===== src/rtl/prog_encoder_loader.sv =====
// Program loader: packs symbolic MIPS commands into 32-bit words and writes them
// sequentially into instruction memory, holding the CPU while loading.
module prog_encoder_loader #(
  parameter int unsigned ADDR_W = 6,
  parameter int unsigned DEPTH  = 64
) (
  input  logic              CLK,
  input  logic              RESETn,
  input  logic              start,
  input  logic              cmd_valid,
  output logic              cmd_ready,
  input  logic [3:0]        cmd_kind,
  input  logic [4:0]        cmd_rs,
  input  logic [4:0]        cmd_rt,
  input  logic [4:0]        cmd_rd,
  input  logic [15:0]       cmd_imm,
  input  logic              cmd_last,
  output logic              imem_we,
  output logic [ADDR_W-1:0] imem_addr,
  output logic [31:0]       imem_wdata,
  output logic              cpu_hold,
  output logic              done,
  output logic              err,
  output logic [1:0]        err_code,
  output logic [ADDR_W:0]   words
);

  localparam int unsigned        WORDS_W  = ADDR_W + 1;
  localparam logic [WORDS_W-1:0] LAST_IDX = WORDS_W'(DEPTH - 1);

  typedef enum logic [2:0] {
    S_IDLE  = 3'd0,
    S_LOAD  = 3'd1,
    S_DRAIN = 3'd2,
    S_DONE  = 3'd3,
    S_ERR   = 3'd4
  } state_t;

  state_t              r_state;
  logic                r_was_last;
  logic                r_cmd_ready;
  logic                r_we;
  logic [ADDR_W-1:0]   r_addr;
  logic [31:0]         r_wdata;
  logic                r_hold;
  logic                r_done;
  logic                r_err;
  logic [1:0]          r_err_code;
  logic [WORDS_W-1:0]  r_words;

  logic                w_accept;
  logic                w_legal;
  logic [31:0]         w_enc;

  // Pack one command into its MIPS machine word.
  function automatic logic [31:0] encode(input logic [3:0] kind, input logic [4:0] rs,
                                         input logic [4:0] rt, input logic [4:0] rd,
                                         input logic [15:0] imm);
    logic [31:0] w;
    w = 32'd0;
    case (kind)
      4'd0:    w = {6'b000000, rs, rt, rd, 5'b00000, 6'b100000};
      4'd1:    w = {6'b000000, rs, rt, rd, 5'b00000, 6'b100010};
      4'd2:    w = {6'b000000, rs, rt, rd, 5'b00000, 6'b100100};
      4'd3:    w = {6'b000000, rs, rt, rd, 5'b00000, 6'b100101};
      4'd4:    w = {6'b000000, rs, rt, rd, 5'b00000, 6'b100110};
      4'd5:    w = {6'b000000, rs, rt, rd, 5'b00000, 6'b101010};
      4'd6:    w = {6'b000000, rs, 15'd0, 6'b001000};
      4'd7:    w = {6'b100011, rs, rt, imm};
      4'd8:    w = {6'b101011, rs, rt, imm};
      4'd9:    w = {6'b001000, rs, rt, imm};
      4'd10:   w = {6'b001100, rs, rt, imm};
      4'd11:   w = {6'b001101, rs, rt, imm};
      4'd12:   w = {6'b000100, rs, rt, imm};
      4'd13:   w = {6'b000101, rs, rt, imm};
      default: w = 32'd0;
    endcase
    return w;
  endfunction

  assign w_accept = cmd_valid & r_cmd_ready;
  assign w_legal  = (cmd_kind <= 4'd13);
  assign w_enc    = encode(cmd_kind, cmd_rs, cmd_rt, cmd_rd, cmd_imm);

  always_ff @(posedge CLK) begin
    if (!RESETn) begin
      r_state     <= S_IDLE;
      r_was_last  <= 1'b0;
      r_cmd_ready <= 1'b0;
      r_we        <= 1'b0;
      r_addr      <= '0;
      r_wdata     <= '0;
      r_hold      <= 1'b0;
      r_done      <= 1'b0;
      r_err       <= 1'b0;
      r_err_code  <= 2'd0;
      r_words     <= '0;
    end else begin
      r_we <= 1'b0;
      case (r_state)
        S_IDLE, S_DONE, S_ERR: begin
          if (start) begin
            r_state     <= S_LOAD;
            r_cmd_ready <= 1'b1;
            r_hold      <= 1'b1;
            r_done      <= 1'b0;
            r_err       <= 1'b0;
            r_err_code  <= 2'd0;
            r_words     <= '0;
            r_was_last  <= 1'b0;
          end
        end
        S_LOAD: begin
          if (w_accept) begin
            if (!w_legal) begin
              r_state     <= S_ERR;
              r_cmd_ready <= 1'b0;
              r_hold      <= 1'b0;
              r_err       <= 1'b1;
              r_err_code  <= 2'd1;
            end else begin
              r_we    <= 1'b1;
              r_addr  <= r_words[ADDR_W-1:0];
              r_wdata <= w_enc;
              r_words <= r_words + WORDS_W'(1);
              // Final slot is still written; overflow is judged in DRAIN.
              if (cmd_last || (r_words == LAST_IDX)) begin
                r_state     <= S_DRAIN;
                r_cmd_ready <= 1'b0;
                r_was_last  <= cmd_last;
              end
            end
          end
        end
        S_DRAIN: begin
          r_hold <= 1'b0;
          if (r_was_last) begin
            r_state <= S_DONE;
            r_done  <= 1'b1;
          end else begin
            r_state    <= S_ERR;
            r_err      <= 1'b1;
            r_err_code <= 2'd2;
          end
        end
        default: begin
          r_state     <= S_IDLE;
          r_cmd_ready <= 1'b0;
          r_hold      <= 1'b0;
        end
      endcase
    end
  end

  assign cmd_ready  = r_cmd_ready;
  assign imem_we    = r_we;
  assign imem_addr  = r_addr;
  assign imem_wdata = r_wdata;
  assign cpu_hold   = r_hold;
  assign done       = r_done;
  assign err        = r_err;
  assign err_code   = r_err_code;
  assign words      = r_words;

endmodule

===== config.mk =====
export PLATFORM = asap7
export DESIGN_NAME = prog_encoder_loader
export DESIGN_NICKNAME = d
export VERILOG_FILES = /design/src/rtl/prog_encoder_loader.sv
export SDC_FILE = /design/constraint.sdc
export NUM_CORES = 1
export LEC_CHECK = 0
export BUFFER_PORTS_ARGS = -buffer_cell BUFx4_ASAP7_75t_R
export CORE_MARGIN = 2.5
export CORE_UTILIZATION = 55
export CORNER = BC
export CTS_CLUSTER_SIZE = 24
export DETAILED_ROUTE_END_ITERATION = 8
export GPL_ROUTABILITY_DRIVEN = 0
export PLACE_DENSITY = 0.89
export SYNTH_ARGS = -nofsm -noshare
export SYNTH_HDL_FRONTEND = slang
export SYNTH_SLANG_ARGS = --single-unit

===== constraint.sdc =====
# times in ps, capacitances in fF
create_clock -name CLK -period 340 [get_ports CLK]
set_input_delay 0 -clock CLK [delete_from_list [all_inputs] [get_ports CLK]]
set_output_delay 0 -clock CLK [all_outputs]
set_load 5 [all_outputs]

# Yosys cells after proc, flatten, opt, wreduce, memory -nomap -nowiden
# Index checks and enable logic that the tools add are counted.
classes:
  n_addsub: 1
  mul: 0
  div: 0
  magnitude_cmp: 1
  eq_ne: 26
  n_shift: 0
  mux: 36
  n_bitwise: 2
  reduce_logical: 16
ops:
  columns: ["operator", "n"]
  rows:
  - ["$pmux 32 s14", 1]
  - ["$eq 4x4->1 const B", 6]
  - ["$mux 7", 3]
  - ["$eq 4x3->1 const B", 4]
  - ["$mux 1", 15]
  - ["$mux 3", 5]
  - ["$reduce_and 3->1", 5]
  - ["$ne 2x2->1 const B", 7]
  - ["$pmux 7 s2", 1]
  - ["$reduce_and 5->1", 2]
  - ["$pmux 3 s3", 1]
  - ["$eq 4x2->1 const B", 2]
  - ["$mux 2", 4]
  - ["$reduce_and 4->1", 2]
  - ["$add 7x1->7 const B", 1]
  - ["$eq 7x6->1 const B", 1]
  - ["$eq 3x2->1 const B", 2]
  - ["$pmux 1 s2", 3]
  - ["$pmux 1 s3", 2]
  - ["$pmux 2 s3", 1]
  - ["$eq 4x1->1 const B", 1]
  - ["$le 4x4->1 const B", 1]
  - ["$logic_not 4->1", 1]
  - ["$reduce_bool 2->1", 2]
  - ["9 further kinds", 9]
word_totals:
  reg_bits: 56
  latch_bits: 0
  mem_bits_rw: 0
  rom_bits: 0
  output_inout_bits: 52
  n_memories: 0

# Longest topological paths before layout
# Gate-level depths: netlist of run 1.
logic_depth:
  ltp_word: 6
  ltp_mapped: 8
  depth_no_buf: 5

# Least setup slack after synthesis of run 1
# OpenSTA, ideal clock, no wires.
synth_path:
  path_type: "flip-flop to flip-flop"
  start: "register r_words[1] (netlist: words[1])"
  end: "register r_state[0]"
  setup_time_ps: 10.1
  t_arrival_ps: 187.0
  slack_ps: 142.9
  stages_incl_launch_ff: 7
  period_less_slack_ps: 197.1
  path_cell_list: "DFFHQNx1 OR5x1 OA31x2 AO221x1 BUFx6f OR3x1 OA211x2"
synth_via:
  elab_chain_len: 4
synth_lines:
  columns: ["element", "line_no", "source"]
  rows:
  - ["start: declaration", "49", "logic [WORDS_W-1:0] r_words;"]
  - ["start signal: assignment", "125", "r_words <= r_words + WORDS_W'(1);"]
  - ["$eq 7x6->1", "127", "if (cmd_last || (r_words == LAST_IDX)) begin"]
  - ["$logic_or 1x1->1", "127", null]
  - ["$ne 3x3->1 (no source line)", null, null]
  - ["$reduce_and 3->1 (no source line)", null, null]
  - ["end signal: assignment", "128", "r_state <= S_DRAIN;"]
  - ["end signal: assignment", "138", "r_state <= S_DONE;"]
  - ["end signal: assignment", "141", "r_state <= S_ERR;"]
  - ["end: declaration", "39", "state_t r_state;"]
# No other way between the ends.
# A chain may end at the register's enable or synchronous reset.

# Final worst setup path of run 1
layout_path:
  start: "register r_state[0]"
  end: "register r_wdata[26] (netlist: imem_wdata[26])"
layout_via:
  elab_chain_len: 2
layout_lines:
  columns: ["element", "line_no", "source"]
  rows:
  - ["start signal: assignment", "87", "r_state <= S_IDLE;"]
  - ["start signal: assignment", "103", "r_state <= S_LOAD;"]
  - ["start signal: assignment", "116", "r_state <= S_ERR;"]
  - ["$eq 3x1->1", "100", "case (r_state)"]
  - ["$reduce_and 3->1 (no source line)", null, null]
  - ["end signal: assignment", "124", "r_wdata <= w_enc;"]
  - ["end: declaration", "44", "logic [31:0] r_wdata;"]
# No other way between the ends.

==> results.py, run 1 <==
metrics = {
    "power": {
        "power_report.internal_total_mw": 0.522,
        "p_comb_share_pct": 46.3,
        "p_sw_mw": 0.310,
        "ir_drop_v": 0.00436,
        "clkPwrFrac_pct": 15.2,
        "p_total_mw": 0.832,
        "p_leak_nw": 35.7,
        "p_per_area_nw_per_um2": 15700,
        "swShare_pct": 37.3,
        "seq_power_share_pct": 38.5,
    },
    "layout": {
        "drive_gt1_share_pct": 52.6,
        "nets": 486,
        "antenna_cells": 0,
        "area_growth_pct": 37.9,
    },
    "yosys": {
        "synth_area_um2": 38.5,
        "synth_warnings": 1,
        "synth.avg_cell_area_um2": 0.127,
        "syn-num-nets": 344,
        "seq_area_frac_synth_pct": 40.9,
        "syn_inst": 304,
        "ys_ff_latch": 54,
        "ys_types": 31,
    },
    "route": {
        "vias_per_cell": 6.55,
        "ant_nets": 0,
        "dr.pass1.iters": 4,
        "drc": 0,
        "routed-via-count": 3319,
        "drtIter0Drc": 125,
        "routed_wl_mm": 1.05,
        "drt-wirelength-per-cell_um": 2.07,
    },
    "floorplanning": {
        "die_area_um2": 179,
        "rows": 30,
        "fp.dieH_um": 13.4,
        "initial_utilization_pct": 57.1,
        "ioPinCount": 92,
        "dieWidth_um": 13.4,
        "core_area_um2": 67.4,
    },
    "critical_path": {
        "start_kind": "flip-flop",
        "crit_fanout": 21,
        "cp.arrival_ps": 276,
        "r2r_start": "r_state[0]",
        "critPathLaunch": "r_state[0]",
        "critical_path.endpoint_type": "flip-flop",
        "r2r_slack_ps": 99,
        "r2r_end": "imem_wdata[26]",
        "crit_type": "flip-flop to flip-flop",
        "reg2reg_depth": 7,
        "cp.required_ps": 375,
    },
    "clock_tree": {
        "clk_latency_ps": 43,
        "cts_tree": "built",
        "ctsRootBufferMaster": "BUFx2",
        "clockBufferDepth": 2,
        "htree_levels": 2,
        "cts_buffers": 5,
        "clk_pin_slew_ps": 36,
        "postCtsResizedCells": 0,
        "clock_sinks": 54,
    },
    "sta": {
        "holdWs_ps": 2.74,
        "setup_tns_ps": 0,
        "period_minus_slack_ps": 241,
        "rsz0062_at_grt": "false",
        "maxSlewHeadroom_pct": 64.9,
        "hold_violations": 0,
        "finalWorstSetupSlack_ps": 98.8,
        "slew_violations": 0,
        "post-route-period-util_pct": 70.9,
        "max_freq_ghz": 4.15,
        "setup_viol": 0,
        "tightest_slew_ps": 112,
        "finalClockSkew_ps": 4.86,
    },
    "grt": {
        "grt_first_pass_wirelength_mm": 1.63,
        "track_usage_pct": 6.95,
        "overflow": 0,
        "grt_max_degree": 51,
        "grt_pass1_vias": 3271,
    },
    "flow_run": {
        "cap_viol_max_count": 0,
    },
    "placement": {
        "port_buffers": 90,
        "dp_hpwl_um": 750,
        "post-place-ws_ps": 110,
    },
    "hold_path": {
        "hold-path-cell-count": 4,
        "min_from": "start",
        "hold_class": "primary input to flip-flop",
        "holdPathEnd": "done",
    },
    "run_status": {
        "status": "complete, no violations",
    },
}
==> power groups by stage <==
| stage | Combinational [mW] | Clock (mW) | Sequential (mW) |
|---|---|---|---|
| finish | 0.385 | 0.126 | 0.320 |
| global route | 0.401 | 0.133 | 0.322 |
| CTS | 0.383 | 0.127 | 0.320 |
| detailed placement | 0.368 | 0 | 0.330 |
| global placement | 0.364 | 0 | 0.329 |
| floorplan | 0.335 | 0 | 0.317 |
==> critical path, stage by stage, from the launching register on <==
cell,delay [ps]
DFFHQNx1,66
INVx1,21
AND4x1,29
BUFx3,29
AND2x2,36
OA21x2,22
OA21x2,15
BUFx2,12
==> metal layers <==
layer | global-route usage (%) | vias to the layer above | wire (um)
M1 | - | 1339 | -
M2 | 12.3 | 1719 | 325
M3 | 14.1 | 215 | 502
M4 | 5.17 | 46 | 168
M5 | 2.35 | 0 | 50
M6 | 0 | 0 | 0
M7 | 0 | - | 0
==> registers in the layout, summed over array words and instances (netlist names) <==
| name | flops |
|---|---|
| imem_addr | 6 |
| cpu_hold | 1 |
| err_code | 2 |
| err | 1 |
| done | 1 |
| r_was_last | 1 |
| imem_wdata | 30 |
| words | 7 |
| imem_we | 1 |
| cmd_ready | 1 |
| r_state | 3 |
==> cell usage after synthesis (all sizes together) <==
master / n / area [um2]
INV: 62 / 2.71
DFFHQN: 54 / 15.7
OA211: 32 / 3.73
AO21: 30 / 2.62
BUF: 24 / 2.20
AO32: 15 / 1.76
AND2: 14 / 1.22
OA21: 12 / 1.22
AND3: 9 / 0.787
NAND2: 9 / 0.846
AO221: 7 / 1.02
OR3: 6 / 0.525
OA31: 4 / 0.875
AND4: 3 / 0.306
AOI211: 3 / 0.525
AOI21: 3 / 0.350
NOR2: 3 / 0.262
AO31: 2 / 0.467
OAI21: 2 / 0.233
OR2: 2 / 0.175
OR4: 2 / 0.204
OR5: 2 / 0.233
AND5: 1 / 0.117
AO22: 1 / 0.131
NAND3: 1 / 0.160
TIELO: 1 / 0.0437
==> worst max path at each step <==
| stage | to | cells past startpoint |
|---|---|---|
| after global placement | words[6] | 6 |
| after global routing | imem_wdata[26] | 7 |
| final | imem_wdata[26] | 7 |
| after CTS | imem_wdata[26] | 7 |
| after detailed placement | words[6] | 6 |
| after floorplan | r_state[0] | 6 |
==> layout by cell type, fill, tap and decap left out, drive strengths merged, types with 9 or more instances in the layout <==
| cell | netlist | routed |
|---|---|---|
| AO21 | 30 | 30 |
| OA211 | 32 | 32 |
| AO32 | 15 | 15 |
| NAND2 | 9 | 9 |
| DFFHQN | 54 | 54 |
| OA21 | 12 | 12 |
| BUF | 24 | 167 |
| AND3 | 9 | 9 |
| AND2 | 14 | 14 |
| INV | 62 | 62 |
==> area by class of cell <==
type | instances | area, um2
fill | 324 | 14.3
clock buffer | 8 | 0.787
multi-input combinational | 163 | 17.8
timing repair buffer | 159 | 14.2
tie | 1 | 0.0437
inverter | 62 | 2.71
sequential | 54 | 15.7
tap | 60 | 1.75
==> repair_timing <==
action                                  CTS  global route
endpoints found under the setup margin    0             0
setup buffers                             0             0
hold buffers                             63             4
endpoints found under the hold margin    37             4
==> kinds of logic after synthesis <==
| group | after synthesis | share of synthesized area (%) |
|---|---|---|
| and+or+nand+nor | 52 | 12.6 |
| buffers and inverters | 86 | 12.8 |
| other | 1 | 0.114 |
| DFF | 54 | 40.9 |
| AOI/OAI and AO/OA | 111 | 33.6 |
==> metrics by stage <==
step | instance area (um2) | util [%] | cells
3_3_place_gp | 47.4 | 70.4 | 432
5_1_grt | 53.1 | 78.8 | 507
6_report | 53.1 | 78.8 | 507
4_1_cts | 52.8 | 78.4 | 503
2_1_floorplan | 38.5 | - | 304
3_5_place_dp | 47.4 | 70.4 | 432
Power figures use the tool's default switching activity.
==> inputs of run 2 (changes only) <==
--- a/config.mk
+++ b/config.mk
@@ -5,14 +5,15 @@
 export SDC_FILE = /design/constraint.sdc
 export NUM_CORES = 1
 export LEC_CHECK = 0
+export ABC_AREA = 1
 export BUFFER_PORTS_ARGS = -buffer_cell BUFx4_ASAP7_75t_R
 export CORE_MARGIN = 2.5
-export CORE_UTILIZATION = 55
+export CORE_UTILIZATION = 53
 export CORNER = BC
 export CTS_CLUSTER_SIZE = 24
 export DETAILED_ROUTE_END_ITERATION = 8
 export GPL_ROUTABILITY_DRIVEN = 0
-export PLACE_DENSITY = 0.89
+export PLACE_DENSITY = 0.85
 export SYNTH_ARGS = -nofsm -noshare
 export SYNTH_HDL_FRONTEND = slang
 export SYNTH_SLANG_ARGS = --single-unit
==> constraint.sdc (replaced) <==
# times in ps, capacitances in fF
create_clock -name CLK -period 230 [get_ports CLK]
set_input_delay 0 -clock CLK [delete_from_list [all_inputs] [get_ports CLK]]
set_output_delay 0 -clock CLK [all_outputs]
set_load 5 [all_outputs]
==> run 2 against run 1 <==
Setup slack got worse by 90 ps. Count of clock-buffer cells in the layout did not move. Core utilization decreased by 0.85 points. Critical path depth grew 1. Largest power group unchanged. Combinational power rose by 53%. Worst hold slack worse by 0.15 ps. Wire length increased by 5.9%. Synthesized cell count rose by 14%. Design area up 12%.
==> results.py, run 2 <==
metrics = {
    "run_status": {
        "status": "complete, no violations",
    },
    "hold_path": {
        "hold_class": "primary input to flip-flop",
    },
    "power": {
        "p_sw_mw": 0.501,
        "seq_power_share_pct": 37.0,
        "swShare_pct": 40.7,
        "p_per_area_nw_per_um2": 20800,
        "power_report.internal_total_mw": 0.730,
        "ir_drop_v": 0.00724,
        "p_leak_nw": 39.1,
        "p_comb_share_pct": 47.9,
        "clkPwrFrac_pct": 15.2,
    },
    "layout": {
        "final_cell_mix": "97 x BUFx2, 90 x BUFx4, 65 x INVx1",
        "final_core_utilization_pct": 77.9,
        "largest_register_ffs": 30,
        "fin_area_um2": 59.3,
        "fillers": 361,
        "stdcell_count": 592,
        "area_growth_pct": 42.7,
        "drive_gt1_share_pct": 48.5,
        "register_area_um2": 15.8,
        "final_common_cell": "BUFx2",
        "nets": 567,
        "multi_input_area_um2": 21.2,
        "antenna_cells": 0,
    },
    "grt": {
        "grt_first_pass_wirelength_mm": 1.76,
        "grt_max_degree": 28,
        "overflow": 0,
        "track_usage_pct": 7.01,
        "grt_pass1_vias": 3512,
    },
    "critical_path": {
        "cp_common_cell": "AOI21x1",
        "crit_buf_inv": 2,
        "cp_slowest_cell": "DFFHQNx1",
        "path_cells": "NAND3x2, BUFx3, NOR2x1, AOI21x1, NAND2x2, INVx6, NAND2x1, AOI21x1",
        "start_kind": "flip-flop",
        "crit_fanout": 9,
        "max_stage_delay_ps": 57,
        "cp.arrival_ps": 251,
        "crit_type": "flip-flop to flip-flop",
        "cp.required_ps": 261,
        "critPathTopFamily": "simple AND/OR/NAND/NOR gates",
        "critical_path.endpoint_type": "flip-flop",
    },
    "clock_tree": {
        "clk_pin_slew_ps": 34,
        "htree_levels": 2,
        "ctsRootBufferMaster": "BUFx2",
        "clk_latency_ps": 43,
        "clock_sinks": 54,
        "cts_buffers": 5,
        "cts_tree": "built",
        "clockBufferDepth": 2,
    },
    "yosys": {
        "synth_warnings": 1,
        "yosys.area.top_type": "DFFHQNx1",
        "ys_types": 30,
        "synth_area_um2": 41.5,
        "ys_ff_latch": 54,
        "synth.top_cells.by_count": "65 x INVx1, 54 x DFFHQNx1, 43 x NAND2x1",
        "netlist_top_cells_area": "DFFHQNx1 38%, AOI21x1 12%, NAND2x1 9.1%",
        "synth_top_area_share_pct": 37.9,
        "syn-num-nets": 387,
        "seq_area_frac_synth_pct": 37.9,
        "synth.avg_cell_area_um2": 0.120,
        "ys.flop_type": "DFFHQNx1",
        "async_flop_share_pct": 0,
        "synth.most_common_cell": "INVx1",
        "syn_inst": 347,
    },
    "sta": {
        "finalWorstSetupSlack_ps": 9.14,
        "slew_violations": 0,
        "setup_tns_ps": 0,
        "hold_violations": 0,
        "tightest_slew_ps": 108,
        "max_freq_ghz": 4.53,
        "setup_viol": 0,
        "maxSlewHeadroom_pct": 66.1,
        "finalClockSkew_ps": 3.85,
        "post-route-period-util_pct": 96.0,
        "rsz0062_at_grt": "false",
        "period_minus_slack_ps": 221,
    },
    "route": {
        "vias_per_cell": 5.92,
        "ant_nets": 0,
        "routed-via-count": 3504,
        "drtIter0Drc": 110,
        "routed_wl_mm": 1.11,
        "dr.pass1.iters": 4,
        "drc": 0,
        "drt-wirelength-per-cell_um": 1.87,
    },
    "placement": {
        "place_area_um2": 51.8,
        "port_buffers": 90,
        "dp_hpwl_um": 774,
        "dp_cells": 493,
        "post-place-ws_ps": 14.3,
    },
    "floorplanning": {
        "fp.dieH_um": 13.9,
        "dieWidth_um": 13.9,
        "die_area_um2": 192,
        "rows": 32,
        "ioPinCount": 92,
        "core_area_um2": 76.0,
        "initial_utilization_pct": 54.6,
    },
    "flow_run": {
        "cap_viol_max_count": 0,
    },
}
==> run 2: tightest hold or removal path, delay by kind of cell <==
family / cells / cell delay (ps)
AO/OA/AOI/OAI: 1 / 8
buffers and inverters: 3 / 41
AND/OR/NAND/NOR: 1 / 9
==> run 2: cell type report <==
class | count | share of cell area [%]
clock buffers | 8 | 1.33
inverters | 70 | 5.49
multi-input cells | 208 | 35.8
flip-flops and latches | 54 | 26.6
well taps | 64 | 3.15
tie cells | 1 | 0.0738
repair buffers | 187 | 27.6
==> run 2: power groups by stage <==
stage / Clock [mW] / Combinational (mW) / Sequential, mW
2_1_floorplan: 0 / 0.440 / 0.465
6_report: 0.187 / 0.589 / 0.455
3_5_place_dp: 0 / 0.551 / 0.468
4_1_cts: 0.188 / 0.588 / 0.454
3_3_place_gp: 0 / 0.546 / 0.466
5_1_grt: 0.196 / 0.615 / 0.457
==> run 2: path summary, 6_finish.rpt <==
path	start	to	slack, ps	cells past startpoint
max	r_state[2]	cpu_hold	9	8
max reg2reg	r_state[2]	cpu_hold	9	8
min reg2reg	err	err	45	3
min	cmd_last	r_was_last	3	5
==> run 2: stage by stage <==
step                      power [mW]  hold WS [ps]
final                           1.23          2.60
after global routing            1.27          1.60
after CTS                       1.23         0.297
after detailed placement        1.02          22.2
after global placement          1.01          21.8
after floorplan                0.905          4.03
==> run 2: logic make-up after synthesis <==
family / Yosys count / share of synthesized area [%]
AO/OA/AOI/OAI: 105 / 27.4
AND/OR/NAND/NOR: 100 / 22.4
buffers and inverters: 84 / 11.0
flip-flops: 54 / 37.9
XOR/XNOR: 3 / 1.16
other: 1 / 0.105
==> run 2: timing repair <==
action	CTS	global route
endpoints found under the hold margin	33	1
hold buffers	90	1
setup buffers	0	0
resized for setup	0	2
setup endpoints to repair	0	2
==> run 2: metal layers <==
layer | wire, um | GRT usage, % | up-vias | part of all wire (%)
M7 | 0 | 0 | - | 0
M1 | - | - | 1442 | -
M5 | 46 | 2.03 | 0 | 4.1
M6 | 0 | 0 | 0 | 0
M3 | 545 | 14.6 | 192 | 49
M4 | 143 | 4.74 | 45 | 13
M2 | 374 | 12.7 | 1825 | 34
==> inputs of run 3 (changes only) <==
--- a/config.mk
+++ b/config.mk
@@ -6,6 +6,7 @@
 export NUM_CORES = 1
 export LEC_CHECK = 0
 export ABC_AREA = 1
+export ABC_CLOCK_PERIOD_IN_PS = 230
 export BUFFER_PORTS_ARGS = -buffer_cell BUFx4_ASAP7_75t_R
 export CORE_MARGIN = 2.5
 export CORE_UTILIZATION = 53
@@ -13,7 +14,7 @@
 export CTS_CLUSTER_SIZE = 24
 export DETAILED_ROUTE_END_ITERATION = 8
 export GPL_ROUTABILITY_DRIVEN = 0
-export PLACE_DENSITY = 0.85
+export PLACE_DENSITY = 0.9
 export SYNTH_ARGS = -nofsm -noshare
 export SYNTH_HDL_FRONTEND = slang
 export SYNTH_SLANG_ARGS = --single-unit
==> run 3 against run 2 <==
Power decreased by 3.0%. Sequential share of layout area increased by 0.20 points. Combinational power about the same.
==> results.py, run 3 (synthesis gave the netlist of run 2 again) <==
metrics = {
    "critical_path": {
        "r2r_start": "r_state[2]",
        "reg2reg_depth": 7,
        "cp_slowest_cell": "DFFHQNx1",
        "critical_path.endpoint_type": "flip-flop",
        "start_kind": "flip-flop",
        "r2r_end": "imem_wdata[18]",
        "crit_type": "flip-flop to flip-flop",
        "cp.arrival_ps": 261,
        "cp.required_ps": 272,
        "max_stage_delay_ps": 56,
        "r2r_slack_ps": 11,
        "path_cells": "NAND3x2, NOR2x2, NAND2x2, BUFx3, NOR2x1, INVx3, OAI22x1",
        "crit_fanout": 15,
    },
    "clock_tree": {
        "htree_levels": 2,
        "clk_pin_slew_ps": 33,
        "clock_sinks": 54,
        "cts_tree": "built",
        "postCtsSetupBuffers": 0,
        "clockBufferDepth": 2,
        "ctsRootBufferMaster": "BUFx2",
        "cts_buffers": 5,
        "clk_latency_ps": 42,
    },
    "power": {
        "p_sw_mw": 0.498,
        "ir_drop_v": 0.00598,
        "p_per_area_nw_per_um2": 20300,
        "swShare_pct": 41.7,
        "seq_power_share_pct": 37.9,
        "p_comb_share_pct": 49.1,
        "power_report.internal_total_mw": 0.696,
        "p_leak_nw": 38.6,
        "clkPwrFrac_pct": 12.9,
    },
    "route": {
        "drtIter0Drc": 52,
        "drc": 0,
        "routed_wl_mm": 1.10,
        "routed-via-count": 3517,
        "dr.pass1.iters": 4,
        "drt-wirelength-per-cell_um": 1.87,
        "vias_per_cell": 5.97,
        "ant_nets": 0,
    },
    "layout": {
        "drive_gt1_share_pct": 47.8,
        "fin_area_um2": 58.8,
        "largest_register_ffs": 30,
        "stdcell_count": 589,
        "final_common_cell": "BUFx2",
        "nets": 564,
        "area_growth_pct": 41.5,
        "final_cell_mix": "95 x BUFx2, 90 x BUFx4, 65 x INVx1",
        "antenna_cells": 0,
    },
    "hold_path": {
        "hold-path-cell-count": 5,
        "holdPathEnd": "r_state[0]",
        "min_from": "start",
        "hold_class": "primary input to flip-flop",
    },
    "sta": {
        "period_minus_slack_ps": 219,
        "tightest_slew_ps": 98.9,
        "setup_viol": 0,
        "rsz0062_at_grt": "false",
        "maxSlewHeadroom_pct": 69.1,
        "finalClockSkew_ps": 3.92,
        "post-route-period-util_pct": 95.3,
        "slew_violations": 0,
        "setup_tns_ps": 0,
        "hold_violations": 0,
        "max_freq_ghz": 4.56,
    },
    "grt": {
        "overflow": 0,
        "track_usage_pct": 6.99,
        "grt_first_pass_wirelength_mm": 1.78,
        "grt_max_degree": 28,
        "grt_pass1_vias": 3552,
    },
    "flow_run": {
        "cap_viol_max_count": 0,
    },
    "placement": {
        "port_buffers": 90,
        "dp_cells": 493,
        "place_area_um2": 51.8,
        "dp_hpwl_um": 773,
    },
    "run_status": {
        "status": "complete, no violations",
    },
    "floorplanning": {
        "core_area_um2": 76.0,
        "ioPinCount": 92,
        "fp.dieH_um": 13.9,
        "die_area_um2": 192,
        "rows": 32,
        "dieWidth_um": 13.9,
        "initial_utilization_pct": 54.6,
    },
}
run 3: what timing repair did:
action,CTS,global route
resized for setup,0,0
hold buffers,87,1
hold endpoints to repair,33,1
run 3: stage by stage:
step | hold slack (ps) | power, mW | util, % | setup WS, ps
final | 1.18 | 1.19 | 77.3 | 10.9
after CTS | 0.162 | 1.19 | 77.2 | 13.6
after detailed placement | 22.5 | 1.02 | 68.1 | 10.7
after global routing | 0.590 | 1.24 | 77.3 | 1.28
after global placement | 21.8 | 1.01 | 68.1 | 14.7
after floorplan | 4.03 | 0.905 | - | 30.6
run 3: metal layers:
metal / wire, um / up-vias / global-route usage [%]
M7: 0 / - / 0
M6: 0 / 0 / 0
M5: 47 / 0 / 1.86
M4: 153 / 45 / 4.94
M3: 534 / 199 / 14.6
M2: 365 / 1837 / 12.6
M1: - / 1436 / -
run 3: power groups by stage:
stage	combinational [mW]	sequential (mW)	clock (mW)
3_3_place_gp	0.546	0.466	0
3_5_place_dp	0.551	0.467	0
5_1_grt	0.615	0.455	0.165
2_1_floorplan	0.440	0.465	0
4_1_cts	0.587	0.453	0.155
6_report	0.587	0.453	0.155
run 3: area by class of cell:
class                   instances  area (um2)
well taps                      64        1.87
inverters                      70        3.25
flip-flops and latches         54        15.7
tie cells                       1      0.0437
fillers                       375        17.3
clock inverters                 1      0.0729
multi-input cells             208        21.2
clock buffers                   7       0.510
repair buffers                184        16.1
run 3: worst max path at each step:
| stage | startpoint | end | slack (ps) |
|---|---|---|---|
| after floorplan | r_state[1] | imem_addr[2] | 31 |
| after global placement | r_state[0] | imem_wdata[17] | 15 |
| after detailed placement | r_state[0] | imem_wdata[18] | 11 |
| after CTS | r_state[0] | imem_wdata[18] | 14 |
| after global routing | r_state[2] | imem_wdata[18] | 1 |
| final | r_state[2] | imem_wdata[18] | 11 |
run 3: worst max-delay path, delay by kind of cell (launching register included):
family / cells / cell delay (ps)
compound gates: 1 / 11
flops: 1 / 56
buf+inv: 2 / 51
simple gates: 4 / 96
